File: config.mk
export PLATFORM = ihp-sg13g2
export DESIGN_NAME = seg7_scan_driver
export DESIGN_NICKNAME = d
export VERILOG_FILES = /design/src/rtl/seg7_pkg.sv /design/src/rtl/seg7_decode.sv /design/src/rtl/seg7_scan_driver.sv
export SDC_FILE = /design/constraint.sdc
export NUM_CORES = 1
export LEC_CHECK = 0
export BUFFER_PORTS_ARGS = -buffer_cell sg13g2_buf_1
export CAP_MARGIN = 20
export CORE_ASPECT_RATIO = 1.2
export CORE_MARGIN = 20
export CORE_UTILIZATION = 50
export CTS_CLUSTER_SIZE = 7
export DETAILED_ROUTE_END_ITERATION = 10
export GPL_ROUTABILITY_DRIVEN = 0
export GPL_TIMING_DRIVEN = 0
export PLACE_DENSITY = 0.73
export SYNTH_ARGS = -nofsm -noshare
export SYNTH_HDL_FRONTEND = slang
export SYNTH_SLANG_ARGS = --single-unit
File: constraint.sdc
create_clock -name clk -period 2 [get_ports clk]
set_input_delay 0.1 -clock clk [delete_from_list [all_inputs] [get_ports clk]]
set_output_delay 0.1 -clock clk [all_outputs]
set_load 0.01 [all_outputs]
File: src/rtl/seg7_pkg.sv
// Shared segment codes and small helpers for the seven-segment scan driver.
package seg7_pkg;

  // Logical active-high segment patterns, bit order {g,f,e,d,c,b,a}
  localparam logic [6:0] SEG_0     = 7'h3F;
  localparam logic [6:0] SEG_1     = 7'h06;
  localparam logic [6:0] SEG_2     = 7'h5B;
  localparam logic [6:0] SEG_3     = 7'h4F;
  localparam logic [6:0] SEG_4     = 7'h66;
  localparam logic [6:0] SEG_5     = 7'h6D;
  localparam logic [6:0] SEG_6     = 7'h7D;
  localparam logic [6:0] SEG_7     = 7'h07;
  localparam logic [6:0] SEG_8     = 7'h7F;
  localparam logic [6:0] SEG_9     = 7'h6F;
  localparam logic [6:0] SEG_DASH  = 7'h40;
  localparam logic [6:0] SEG_BLANK = 7'h00;

  // True when the scan index sits on the most significant digit
  function automatic logic idx_at_last(input int idx, input int n);
    return (idx == n - 1);
  endfunction

endpackage

File: src/rtl/seg7_decode.sv
// BCD to seven-segment decoder; invalid codes show a dash, blank forces all off.
module seg7_decode
  import seg7_pkg::*;
(
  input  logic [3:0] bcd,
  input  logic       blank,
  output logic [6:0] seg_code
);

  // Pure lookup, blank overrides the digit pattern
  always_comb begin
    seg_code = SEG_DASH;
    if (blank) begin
      seg_code = SEG_BLANK;
    end else begin
      case (bcd)
        4'd0:    seg_code = SEG_0;
        4'd1:    seg_code = SEG_1;
        4'd2:    seg_code = SEG_2;
        4'd3:    seg_code = SEG_3;
        4'd4:    seg_code = SEG_4;
        4'd5:    seg_code = SEG_5;
        4'd6:    seg_code = SEG_6;
        4'd7:    seg_code = SEG_7;
        4'd8:    seg_code = SEG_8;
        4'd9:    seg_code = SEG_9;
        default: seg_code = SEG_DASH;
      endcase
    end
  end

endmodule

File: src/rtl/seg7_scan_driver.sv
// Time-multiplexed seven-segment driver: frame-coherent snapshot, leading-zero
// blanking and a dark guard interval at the start of every digit slot.
module seg7_scan_driver
  import seg7_pkg::*;
#(
  parameter int NUM_DIGITS   = 4,
  parameter int REFRESH_DIV  = 50000,
  parameter int GUARD        = 2,
  parameter bit COMMON_ANODE = 1'b1
) (
  input  logic                    clk,
  input  logic                    reset,
  input  logic                    on,
  input  logic [4*NUM_DIGITS-1:0] bcd_in,
  input  logic [NUM_DIGITS-1:0]   dp_in,
  input  logic                    blank_lz,
  output logic [6:0]              seg,
  output logic                    dp,
  output logic [NUM_DIGITS-1:0]   an,
  output logic                    frame_tick
);

  localparam int IDX_W = $clog2(NUM_DIGITS);
  localparam int CNT_W = $clog2(REFRESH_DIV);
  localparam int GRD_W = $clog2(GUARD + 2);

  localparam logic [CNT_W-1:0]      CNT_LAST = CNT_W'(REFRESH_DIV - 1);
  localparam logic [GRD_W-1:0]      GRD_INIT = GRD_W'(GUARD);
  localparam logic [6:0]            SEG_OFF  = {7{COMMON_ANODE}};
  localparam logic [NUM_DIGITS-1:0] AN_OFF   = {NUM_DIGITS{COMMON_ANODE}};

  logic [CNT_W-1:0]        cnt_q, cnt_d;
  logic [IDX_W-1:0]        idx_q, idx_d;
  logic [GRD_W-1:0]        guard_q, guard_d;
  logic [4*NUM_DIGITS-1:0] snap_bcd_q, snap_bcd_d;
  logic [NUM_DIGITS-1:0]   snap_dp_q, snap_dp_d;
  logic                    frame_tick_q, frame_tick_d;
  logic [6:0]              seg_q, seg_d;
  logic                    dp_q, dp_d;
  logic [NUM_DIGITS-1:0]   an_q, an_d;

  logic                    tick;
  logic                    idx_last;
  logic                    wrap;
  logic [3:0]              digit_sel;
  logic                    zero_above;
  logic                    blank_sel;
  logic [6:0]              seg_code;
  logic [NUM_DIGITS-1:0]   an_onehot;

  // Slot timing, scan index, guard countdown and input snapshot
  always_comb begin
    tick     = on && (cnt_q == CNT_LAST);
    idx_last = idx_at_last(int'(idx_q), NUM_DIGITS);
    wrap     = tick && idx_last;

    cnt_d = cnt_q;
    if (tick)    cnt_d = '0;
    else if (on) cnt_d = cnt_q + 1'b1;

    idx_d = idx_q;
    if (tick) idx_d = idx_last ? '0 : idx_q + 1'b1;

    guard_d = guard_q;
    if (!on || tick)          guard_d = GRD_INIT;
    else if (guard_q != '0)   guard_d = guard_q - 1'b1;

    // Disabled display tracks the input live; enabled display only at frame wrap
    snap_bcd_d = snap_bcd_q;
    snap_dp_d  = snap_dp_q;
    if (!on || wrap) begin
      snap_bcd_d = bcd_in;
      snap_dp_d  = dp_in;
    end

    frame_tick_d = wrap;
  end

  // Digit select and leading-zero detection for the current slot
  always_comb begin
    digit_sel  = snap_bcd_q[{idx_q, 2'b00} +: 4];
    zero_above = 1'b1;
    for (int i = 0; i < NUM_DIGITS; i++) begin
      if ((IDX_W'(i) >= idx_q) && (snap_bcd_q[4*i +: 4] != 4'd0)) zero_above = 1'b0;
    end
    blank_sel = blank_lz && zero_above && (idx_q != '0);
  end

  seg7_decode u_decode (
    .bcd      (digit_sel),
    .blank    (blank_sel),
    .seg_code (seg_code)
  );

  // Pin-level output values, darkened while disabled or inside the guard
  always_comb begin
    an_onehot        = '0;
    an_onehot[idx_q] = 1'b1;
    seg_d = on ? (seg_code ^ SEG_OFF) : SEG_OFF;
    dp_d  = on ? (snap_dp_q[idx_q] ^ COMMON_ANODE) : COMMON_ANODE;
    an_d  = (on && (guard_q == '0)) ? (an_onehot ^ AN_OFF) : AN_OFF;
  end

  // State and output registers with asynchronous active-low reset
  always_ff @(posedge clk or negedge reset) begin
    if (!reset) begin
      cnt_q        <= '0;
      idx_q        <= '0;
      guard_q      <= GRD_INIT;
      snap_bcd_q   <= '0;
      snap_dp_q    <= '0;
      frame_tick_q <= 1'b0;
      seg_q        <= SEG_OFF;
      dp_q         <= COMMON_ANODE;
      an_q         <= AN_OFF;
    end else begin
      cnt_q        <= cnt_d;
      idx_q        <= idx_d;
      guard_q      <= guard_d;
      snap_bcd_q   <= snap_bcd_d;
      snap_dp_q    <= snap_dp_d;
      frame_tick_q <= frame_tick_d;
      seg_q        <= seg_d;
      dp_q         <= dp_d;
      an_q         <= an_d;
    end
  end

  assign seg        = seg_q;
  assign dp         = dp_q;
  assign an         = an_q;
  assign frame_tick = frame_tick_q;

endmodule

=== Word-level counts from Yosys, hierarchy flattened ===
Memory sizes are Yosys's and may differ from the RTL's.
Cells that the tools add are included.

* Output and inout bits: 13
* Word-level logic and storage cells: 62
* Input bits: 24
* Memory bits (read-only): 112
* Register bits after elaboration: 53
* Memories kept: 1

* Shifts and indexed selects: 1
* Reduce and logical (&&, ||, !) cells: 21
* Add/subtract/negate cells: 3
* Magnitude comparators: 5
* Bitwise operators: 3
* Muxes and demuxes: 17
* Equality and inequality tests: 2

{| class="wikitable"
|+ Memories
! memory !! words !! width !! rd ports !! clocked after Yosys merged registers in !! write ports !! line !! text
|-
| (no name shown) || 16 || 7 || 1 || 0 || 0 || seg7_decode.sv:16 || <nowiki>case (bcd)</nowiki>
|}

{| class="wikitable"
|+ Operators by type and width
! operator !! count
|-
| $mux W16 || 2
|-
| $add A16 B1 Y16 const B || 1
|-
| $eq A16 B16 Y1 const B || 1
|-
| $reduce_bool A4 Y1 || 4
|-
| $shiftx A16 B5 Y4 || 1
|-
| $mux W7 || 2
|-
| $logic_and A1 B1 Y1 || 9
|-
| $reduce_bool A2 Y1 || 4
|-
| $mux W1 || 7
|-
| $not A7 Y7 || 1
|-
| $mux W2 || 3
|-
| $ge A1 B2 Y1 const A || 2
|-
| $mux W4 || 1
|-
| $not A4 Y4 || 1
|-
| $lt A2 B3 Y1 const B || 1
|-
| $add A2 B1 Y2 const B || 1
|-
| $bmux W1 S2 || 1
|-
| $demux W1 S2 || 1
|-
| $eq A2 B1 Y1 const B || 1
|-
| $ge A2 B1 Y1 const B || 1
|-
| $ge A2 B2 Y1 const A || 1
|-
| $logic_not A2 Y1 || 1
|-
| $logic_or A1 B1 Y1 || 2
|-
| $sub A2 B1 Y2 const B || 1
|-
| 2 further kinds || 2
|}

=== Depth between registers and ports, before layout ===
Gate-level depths: netlist of the first run.

* Word-level depth: 11
* Mapped depth: 7
* Depth with buffers taken out: 5

=== By module ===
From an unflattened synthesis of the first run, not the netlist that was laid out.

* Cell total of the unflattened synthesis: 215
* Area total of the unflattened synthesis: 4599.4 um^2

{| class="wikitable"
|+ Modules (own cells, without submodules)
! module !! times used !! cells each !! sequential area each (um^2) !! area an instance (um^2)
|-
| seg7_scan_driver || 1 || 185 || 2596.4 || 4260.2
|-
| seg7_decode || 1 || 30 || 0.0 || 339.3
|}

=== Least setup slack after synthesis of the first run ===
No wires, ideal clock.

* Path type: register to register
* Start: register cnt_q[0]
* End: register snap_bcd_q[14]
* Arrival: 1172 ps
* Stages on the path, launching flop included: 8
* Setup time: 122 ps
* Slack: 706 ps
* Clock period less this slack: 1294 ps
* Path buffers: 2
* Data required time: 1878 ps
* Path through: dfrbpq_1 nand3_1 or2_1 or3_1 buf_4 o21ai_1 buf_8 mux2_1

* Word-level cells in the longest chain between the ends: 4

{| class="wikitable"
|+ RTL lines
! what !! line !! text
|-
| start: declaration || seg7_scan_driver.sv:32 || <nowiki>logic [CNT_W-1:0] cnt_q, cnt_d;</nowiki>
|-
| start signal: assignment || seg7_scan_driver.sv:117 || <nowiki>cnt_q <= cnt_d;</nowiki>
|-
| $eq A16 B16 Y1 || seg7_scan_driver.sv:53 || <nowiki>tick = on && (cnt_q == CNT_LAST);</nowiki>
|-
| $logic_and A1 B1 Y1 || seg7_scan_driver.sv:53 ||
|-
| $logic_and A1 B1 Y1 || seg7_scan_driver.sv:55 || <nowiki>wrap = tick && idx_last;</nowiki>
|-
| $logic_or A1 B1 Y1 || seg7_scan_driver.sv:71 || <nowiki>if (!on || wrap) begin</nowiki>
|-
| end signal: assignment || seg7_scan_driver.sv:120 || <nowiki>snap_bcd_q <= snap_bcd_d;</nowiki>
|-
| end: declaration || seg7_scan_driver.sv:35 || <nowiki>logic [4*NUM_DIGITS-1:0] snap_bcd_q, snap_bcd_d;</nowiki>
|}

Every way passes these cells.
A chain may end at the register's enable or synchronous reset.

=== Final worst setup path of the first run ===
Same ends and word-level chain as after synthesis.

==> flow_metrics.py, run 1 <==
metrics = {
    "timing": {
        "drv_fanout": 0,
        "fmax_mhz": 574.1,
        "worstMarginPinSlew_ns": 0.4253,
        "slew_viol_final": 0,
        "post-route-min-period_ns": 1.742,
        "finalClockSkew_ns": 0.004017,
        "rsz0062_at_grt": "no",
        "slew-limit-headroom_pct": 83.04,
        "finalSetupViolCount": 0,
        "hold_violations": 0,
        "fin_crit_sh_pct": 87.10,
        "tns_ns": 0,
    },
    "logic_synthesis": {
        "postSynthCellCount": 208,
        "synth_area_leaders": "dfrbpq_1 59%, mux2_1 9.4%, mux4_1 4.3%, xnor2_1 3.0%, inv_1 2.5%",
        "synth_area_sq_mm": 0.004427,
        "synth_fp_nets": 232,
        "yosysSeqAreaShare_pct": 58.65,
        "yosys.area.top_type": "dfrbpq_1",
        "ys_seq_elements": 53,
        "syn_area_per_cell_sq_um": 21.28,
        "ys_types": 29,
        "synth_warnings": 1,
        "yosysTopAreaCellShare_pct": 58.65,
    },
    "floorplan": {
        "die_area_sq_mm": 0.01801,
        "initial_utilization_pct": 52.72,
        "nWellTaps": 0,
        "core_region_area_sq_mm": 0.008397,
        "boundaryPins": 37,
        "die_x_um": 125.9,
        "fp.dieH_um": 143.1,
        "row_count": 26,
    },
    "cells_and_area": {
        "n_antenna_cell": 0,
        "syn_to_final_growth_pct": 11.68,
        "layout_common_cells": "54 x buf_1, 53 x dfrbpq_1, 23 x inv_1, 23 x mux2_1, 13 x nand2_1",
        "mostFrequentLayoutCell": "buf_1",
        "instances_no_fill": 271,
        "layout.nets": 294,
        "drive_above_1_share_pct": 5.166,
        "nFillCells": 450,
    },
    "route": {
        "vias": 1632,
        "via_per_inst": 6.022,
        "wl_per_cell_um": 26.05,
        "metal2_length_mm": 3.921,
        "antenna_left": 0,
        "wl_metal3_mm": 3.078,
        "dr.pass1.iters": 4,
        "drt-initial-drc-count": 67,
        "wirelength_mm": 7.059,
        "drc": 0,
        "wl_metal4_um": 58,
    },
    "critical_path": {
        "critPathRequiredTime_ns": 2.12,
        "cp_data_arrival_time_ns": 1.86,
        "critPathCaptureType": "flip-flop",
        "reg2reg_setup_slack_ns": 0.26,
        "critPathLaunchType": "flip-flop",
        "crit_type": "reg -> reg",
        "cp_max_fo": 8,
    },
    "clock_tree": {
        "post-cts-setup-buffers": 0,
        "cts_buffers": 9,
        "clock_path_buffers": 2,
        "cts.sinks": 53,
        "cts_tree": "done",
        "cts_root_buf": "buf_4",
        "htreeDepth": 3,
        "clock_latency_ns": 0.23,
        "clk_pin_slew_ns": 0.05,
        "cts_hold_buf": 0,
        "cts_resized": 0,
    },
    "global_route": {
        "grt_pass1_vias": 1763,
        "grt_max_degree": 9,
        "grt_pass1_wl_mm": 11.33,
        "track_usage_pct": 5.739,
        "grt_antenna_before_repair": 0,
        "grt_overflow_total": 0,
    },
    "placement": {
        "numPortBuffers": 36,
        "dp_hpwl_mm": 5.425,
        "dp.cells": 259,
    },
    "pwr": {
        "p_per_area_mw_per_mm2": 450.1,
        "leakage_nw": 235.4,
        "ir_worst_vdd_mv": 3.486,
    },
    "status": {
        "status": "complete, no violations",
    },
    "job": {
        "max_cap_viol_count": 0,
    },
    "worst_hold_path": {
        "worstHoldPathType": "in -> reg",
    },
}
==> cell type report <==
class,instances,area (sq um),share of cell area (%)
flip-flops and latches,53,2596,52.51
plain buffers,7,92.53,1.872
repair buffers,51,370.1,7.486
clock inverters,3,16.33,0.3303
multi-input cells,128,1629,32.95
inverters,20,108.9,2.202
clock buffers,9,130.6,2.642
==> cells by family (layout without fill, tap and decap cells) <==
| family | count (synthesis) | count (layout) | share of synthesized area (%) |
|---|---|---|---|
| XOR/XNOR | 13 | 13 | 4.262 |
| AO/OA/AOI/OAI | 20 | 20 | 4.343 |
| AND/OR/NAND/NOR | 67 | 67 | 14.47 |
| flip-flops | 53 | 53 | 58.65 |
| buffers and inverters | 27 | 90 | 4.549 |
| multiplexers | 28 | 28 | 13.73 |
==> worst max-delay path: stages (launching register included) <==
cell and delay [ns]:
dfrbpq_1 0.23, nand3_1 0.14, or2_1 0.18, or3_1 0.17, buf_4 0.09, o21ai_1 0.23
buf_8 0.15, buf_1 0.22, mux2_1 0.22
==> path summary, 6_finish.rpt <==
path                                  from              to  cells past startpoint
worst max-delay path              cnt_q[0]  snap_bcd_q[14]                      8
worst min-delay path              dp_in[3]    snap_dp_q[3]                      2
worst max register to register    cnt_q[0]  snap_bcd_q[14]                      8
worst min register to register  guard_q[0]      guard_q[0]                      1
max in group asynchronous            reset  snap_bcd_q[11]                      4
min in group asynchronous            reset    snap_dp_q[3]                      2
==> power breakdown <==
part,switching [mW],internal [mW],total [mW]
logic,0.0973,0.110,0.207
registers,0.0613,1.57,1.63
clock network,0.215,0.170,0.386
==> through the flow <==
stage / utilization (%) / power, mW / hold WS [ns] / setup WS, ns / cell area, sq um
6_report: 58.88 / 2.226 / 0.05078 / 0.2580 / 4944
5_1_grt: 58.88 / 2.303 / 0.03048 / 0.1476 / 4944
4_1_cts: 58.88 / 2.241 / 0.04034 / 0.2623 / 4944
3_5_place_dp: 57.13 / 1.857 / 0.2717 / 0.2747 / 4797
3_3_place_gp: 55.83 / 1.845 / 0.2537 / 0.4257 / 4688
2_1_floorplan: - / 1.780 / 0.1970 / 0.7064 / 4427
==> registers in the layout, summed over array words and instances (netlist names) <==
name	flops
snap_bcd_q	16
frame_tick	1
snap_dp_q	4
an	4
idx_q	2
guard_q	2
dp	1
cnt_q	16
seg	7
==> per-layer routing <==
| layer | vias to the layer above | global-route usage, % | part of all wire, % |
|---|---|---|---|
| Metal5 | - | 0 | 0 |
| Metal3 | 12 | 8.551 | 44 |
| Metal1 | 885 | - | - |
| Metal4 | 0 | 0 | 0.82 |
| Metal2 | 735 | 15.34 | 56 |
==> cells in the mapped netlist, drive strengths merged <==
library cell / instances
nor2: 8
inv: 20
and3: 6
a21o: 2
nand3: 3
and4: 2
mux4: 5
or3: 1
mux2: 23
or2: 3
nand2b: 1
nand3b: 3
o21ai: 9
buf: 7
dfrbpq: 53
nand2: 13
xor2: 4
nor3: 10
nand4: 3
and2: 6
a22oi: 2
a21oi: 7
nor2b: 4
nor4: 4
xnor2: 9
No activity file was read; power rests on OpenSTA's default activity.
==> run 2, diff against run 1 <==
--- a/config.mk
+++ b/config.mk
@@ -7,8 +7,7 @@
 export LEC_CHECK = 0
 export BUFFER_PORTS_ARGS = -buffer_cell sg13g2_buf_1
 export CAP_MARGIN = 20
-export CORE_ASPECT_RATIO = 1.2
-export CORE_MARGIN = 20
+export CORE_ASPECT_RATIO = 2
 export CORE_UTILIZATION = 50
 export CTS_CLUSTER_SIZE = 7
 export DETAILED_ROUTE_END_ITERATION = 10
==> flow_metrics.py, run 2 (synthesis gave the netlist of run 1 again) <==
metrics = {
    "clock_tree": {
        "cts_buffers": 9,
        "clock_path_buffers": 2,
        "htreeDepth": 3,
        "cts_resized": 0,
        "post-cts-setup-buffers": 0,
        "cts_hold_buf": 0,
        "clock_latency_ns": 0.23,
        "clk_pin_slew_ns": 0.05,
        "cts_root_buf": "buf_4",
        "cts.sinks": 53,
        "cts_tree": "done",
    },
    "timing": {
        "rsz0062_at_grt": "no",
        "post-route-min-period_ns": 1.709,
        "fmax_mhz": 585.0,
        "slew_viol_final": 0,
        "worstMarginPinSlew_ns": 0.5087,
        "slew-limit-headroom_pct": 79.71,
        "finalClockSkew_ns": 0.003973,
        "hold_violations": 0,
        "fin_crit_sh_pct": 85.47,
        "tns_ns": 0,
        "finalSetupViolCount": 0,
        "drv_fanout": 0,
    },
    "global_route": {
        "grt_overflow_total": 0,
        "grt_pass1_vias": 1655,
        "grt_max_degree": 9,
        "grt_antenna_before_repair": 0,
        "track_usage_pct": 6.223,
        "grt_pass1_wl_mm": 11.25,
    },
    "route": {
        "antenna_left": 0,
        "via_per_inst": 5.904,
        "dr.pass1.iters": 4,
        "wirelength_mm": 7.003,
        "wl_per_cell_um": 25.84,
        "vias": 1600,
        "metal2_length_mm": 4.309,
        "drc": 0,
        "wl_metal4_um": 289,
        "wl_metal3_mm": 2.404,
        "drt-initial-drc-count": 126,
    },
    "pwr": {
        "internal_power_mw": 1.852,
        "netSwitchingFraction_pct": 16.56,
        "ir_worst_vdd_mv": 3.078,
        "p_sw_mw": 0.3676,
        "clock_power_share_pct": 17.1,
        "p_per_area_mw_per_mm2": 448.9,
        "leakage_nw": 244.1,
        "p_seq_share_pct": 73.6,
        "combPwrFrac_pct": 9.3,
        "fin_total_pwr_mw": 2.220,
    },
    "critical_path": {
        "worst_r2r_path_depth": 8,
        "cp_cell_sequence": "nand3_1, or2_1, or3_1, buf_4, o21ai_1, buf_8, buf_1, mux2_1",
        "cp_slowest_cell": "dfrbpq_1",
        "cp_max_fo": 8,
        "critPathCaptureType": "flip-flop",
        "critPathLaunchType": "flip-flop",
        "crit_type": "reg -> reg",
        "max_stage_delay_ns": 0.23,
        "cp_data_arrival_time_ns": 1.83,
        "critPathRequiredTime_ns": 2.12,
        "reg2reg_setup_slack_ns": 0.29,
    },
    "worst_hold_path": {
        "min_path_cells": 2,
        "worstHoldPathType": "in -> reg",
    },
    "cells_and_area": {
        "fin_util_pct": 58.08,
        "layout.nets": 294,
        "drive_above_1_share_pct": 5.166,
        "mostFrequentLayoutCell": "buf_1",
        "syn_to_final_growth_pct": 11.68,
        "n_antenna_cell": 0,
        "layout_common_cells": "54 x buf_1, 53 x dfrbpq_1, 23 x inv_1, 23 x mux2_1, 13 x nand2_1",
    },
    "floorplan": {
        "row_count": 34,
        "core_region_area_sq_mm": 0.008513,
        "nWellTaps": 0,
        "boundaryPins": 37,
        "initial_utilization_pct": 52.00,
        "die_area_sq_mm": 0.01707,
        "fp.dieH_um": 168.1,
        "die_x_um": 101.5,
    },
    "job": {
        "max_cap_viol_count": 0,
    },
    "placement": {
        "dp_hpwl_mm": 5.762,
        "numPortBuffers": 36,
    },
    "status": {
        "status": "complete, no violations",
    },
}
==> run 2: routing by layer <==
layer,up-vias,global-route usage [%],part of all wire (%)
Metal1,894,-,-
Metal2,672,19.06,62
Metal3,34,7.499,34
Metal4,0,0,4.1
Metal5,-,0,0
==> run 2: final cells by class <==
class	instances	area (sq um)
Clock buffer	9	130.6
Buffer	7	92.53
Timing Repair Buffer	51	370.1
Multi-Input combinational cell	128	1629
Fill cell	458	3569
Sequential cell	53	2596
Inverter	20	108.9
Clock inverter	3	16.33
==> run 2: stage by stage <==
step	hold slack, ns	std cells	instance area, sq um	setup slack [ns]
after CTS	0.04115	271	4944	0.2713
after global routing	0.01701	271	4944	0.1717
after global placement	0.2552	244	4688	0.4456
after floorplan	0.1970	208	4427	0.7064
final	0.05061	271	4944	0.2906
after detailed placement	0.2616	259	4797	0.2936
==> run 2: worst max-delay path: cells and delay by family, from the launching register on <==
kind / cells / cell delay (ns)
flops: 1 / 0.23
compound gates: 1 / 0.21
buf+inv: 3 / 0.45
simple gates: 3 / 0.49
mux: 1 / 0.21
==> run 2: final timing paths <==
check | to | startpoint
min in group asynchronous | seg[6] | reset
max reg2reg | snap_bcd_q[3] | cnt_q[1]
max in group asynchronous | snap_bcd_q[8] | reset
min reg2reg | guard_q[0] | guard_q[0]
min | snap_bcd_q[10] | bcd_in[10]
max | snap_bcd_q[3] | cnt_q[1]
==> run 2: power groups by stage <==
stage,registers [mW],logic (mW),clock network (mW)
3_3_place_gp,1.65,0.195,0
4_1_cts,1.63,0.210,0.388
5_1_grt,1.64,0.231,0.428
3_5_place_dp,1.65,0.209,0
6_report,1.63,0.207,0.380
2_1_floorplan,1.63,0.147,0
==> run 3, diff against run 2 <==
--- a/config.mk
+++ b/config.mk
@@ -5,6 +5,7 @@
 export SDC_FILE = /design/constraint.sdc
 export NUM_CORES = 1
 export LEC_CHECK = 0
+export ABC_AREA = 1
 export BUFFER_PORTS_ARGS = -buffer_cell sg13g2_buf_1
 export CAP_MARGIN = 20
 export CORE_ASPECT_RATIO = 2
==> flow_metrics.py, run 3 <==
metrics = {
    "timing": {
        "drv_fanout": 0,
        "fmax_mhz": 575.9,
        "fin_hold_ws_ns": 0.02766,
        "finalWorstSetupSlack_ns": 0.2635,
        "hold_violations": 0,
        "slew_viol_final": 0,
        "finalSetupViolCount": 0,
        "finalClockSkew_ns": 0.007019,
        "post-route-min-period_ns": 1.736,
        "slew-limit-headroom_pct": 89.33,
        "tns_ns": 0,
        "rsz0062_at_grt": "no",
        "worstMarginPinSlew_ns": 0.2674,
        "fin_crit_sh_pct": 86.82,
    },
    "clock_tree": {
        "cts_hold_buf": 0,
        "cts_tree": "done",
        "cts_buffers": 9,
        "clock_latency_ns": 0.23,
        "htreeDepth": 3,
        "post-cts-setup-buffers": 0,
        "clock_path_buffers": 2,
        "clk_pin_slew_ns": 0.05,
        "cts_resized": 0,
        "cts_root_buf": "buf_4",
        "cts.sinks": 53,
    },
    "critical_path": {
        "crit_family": "simple AND/OR/NAND/NOR gates",
        "critPathRequiredTime_ns": 2.12,
        "critPathCaptureType": "flip-flop",
        "r2r_end": "snap_bcd_q[2]",
        "crit_type": "reg -> reg",
        "crit_buf_inv": 3,
        "cp_cell_sequence": "inv_1, nand2_1, nor4_1, nand4_1, o21ai_1, buf_2, buf_1, mux2_1",
        "reg2reg_setup_slack_ns": 0.26,
        "critPathLaunchType": "flip-flop",
        "cp_max_fo": 8,
        "max_stage_delay_ns": 0.27,
        "r2r-start": "cnt_q[12]",
        "cp_data_arrival_time_ns": 1.86,
        "worst_r2r_path_depth": 8,
        "cp_slowest_cell": "nand4_1",
    },
    "cells_and_area": {
        "layout.nets": 341,
        "n_antenna_cell": 0,
        "layout_common_cells": "53 x dfrbpq_1, 52 x buf_1, 49 x inv_1",
        "syn_to_final_growth_pct": 11.46,
        "regArea_sq_mm": 0.002596,
        "fin_area_sq_mm": 0.004890,
        "fin_util_pct": 57.86,
        "multi_input_area_sq_mm": 0.001510,
        "mostFrequentLayoutCell": "dfrbpq_1",
        "drive_above_1_share_pct": 4.403,
        "instances_no_fill": 318,
        "nFillCells": 484,
    },
    "route": {
        "wl_per_cell_um": 24.52,
        "drt-initial-drc-count": 107,
        "via_per_inst": 5.965,
        "wirelength_mm": 7.797,
        "vias": 1897,
        "antenna_left": 0,
        "drc": 0,
        "dr.pass1.iters": 4,
    },
    "pwr": {
        "ir_worst_vdd_mv": 2.981,
        "leakage_nw": 236.2,
        "p_per_area_mw_per_mm2": 454.5,
        "fin_total_pwr_mw": 2.223,
    },
    "logic_synthesis": {
        "synthMuxAreaShare_pct": 4.136,
        "yosys.area.top_type": "dfrbpq_1",
        "yosysMostFrequentCell": "dfrbpq_1",
        "yosysTopAreaCellShare_pct": 59.18,
        "postSynthCellCount": 257,
        "synth_warnings": 1,
        "ys.flop_type": "dfrbpq_1",
        "syn_area_per_cell_sq_um": 17.07,
        "ys_types": 23,
        "synth_area_sq_mm": 0.004387,
        "synth_comb_area_leader": "simple AND/OR/NAND/NOR gates",
        "synth_common_cells": "53 x dfrbpq_1, 46 x inv_1, 32 x nand2_1",
        "yosysSeqAreaShare_pct": 59.18,
        "synth_compound_area_share_pct": 9.428,
        "synth_fp_nets": 281,
        "ys_seq_elements": 53,
        "synth-simple-area-share_pct": 16.87,
        "synth_area_leaders": "dfrbpq_1 59%, inv_1 5.7%, nand2_1 5.3%, o21ai_1 5.0%, mux2_1 4.1%",
        "synth_xor_area_share_pct": 3.970,
    },
    "floorplan": {
        "boundaryPins": 37,
        "core_region_area_sq_mm": 0.008451,
        "die_x_um": 101.2,
        "nWellTaps": 0,
        "row_count": 34,
        "die_area_sq_mm": 0.01695,
        "initial_utilization_pct": 51.91,
        "fp.dieH_um": 167.5,
    },
    "global_route": {
        "grt_antenna_before_repair": 0,
        "grt_overflow_total": 0,
        "track_usage_pct": 6.963,
        "grt_pass1_wl_mm": 12.52,
        "grt_max_degree": 9,
        "grt_pass1_vias": 1862,
    },
    "status": {
        "status": "complete, no violations",
    },
    "placement": {
        "dp_hpwl_mm": 6.226,
        "numPortBuffers": 36,
        "placed_area_sq_mm": 0.004743,
        "post-place-ws_ns": 0.3112,
        "dp.cells": 306,
    },
    "worst_hold_path": {
        "min-delay-start": "bcd_in[8]",
        "min_path_cells": 3,
        "worstHoldPathType": "in -> reg",
        "hold_path_end": "snap_bcd_q[8]",
    },
    "job": {
        "max_cap_viol_count": 0,
    },
}
run 3: layout make-up:
class                      instances  area share, %
clock inverter                     3         0.3340
sequential                        53          53.10
timing repair buffer              49          7.273
clock buffer                       9          2.672
multi-input combinational        154          30.87
buffer                             4         0.6308
inverter                          46          5.121
run 3: how the worst max path moves through the flow:
| stage | startpoint | depth (start not counted) | end |
|---|---|---|---|
| 6_report | cnt_q[12] | 8 | snap_bcd_q[2] |
| 5_1_grt | cnt_q[12] | 8 | snap_dp_q[2] |
| 4_1_cts | cnt_q[12] | 8 | snap_bcd_q[2] |
| 3_5_place_dp | cnt_q[12] | 8 | snap_bcd_q[2] |
| 3_3_place_gp | reset | 1 | snap_bcd_q[1] |
| 2_1_floorplan | cnt_q[12] | 7 | snap_bcd_q[4] |
run 3: power by group:
part | switching (mW) | internal [mW] | total (mW)
Sequential | 0.0586 | 1.57 | 1.63
Clock | 0.217 | 0.170 | 0.388
Combinational | 0.115 | 0.0899 | 0.205
run 3: kinds of logic after synthesis:
| logic type | after synthesis |
|---|---|
| buf+inv | 50 |
| mux | 10 |
| compound gates | 44 |
| flops | 53 |
| xor+xnor | 12 |
| simple gates | 88 |
run 3: layer usage:
layer	GRT usage (%)	wire, um	up-vias
Metal5	0	18	-
Metal4	0.1728	448	2
Metal3	8.253	2678	70
Metal2	21.37	4651	822
Metal1	-	-	1003
run 3: worst register-to-register path: stages, from the launching register on:
cell,delay (ns)
dfrbpq_1,0.21
inv_1,0.08
nand2_1,0.06
nor4_1,0.19
nand4_1,0.27
o21ai_1,0.22
buf_2,0.15
buf_1,0.23
mux2_1,0.22
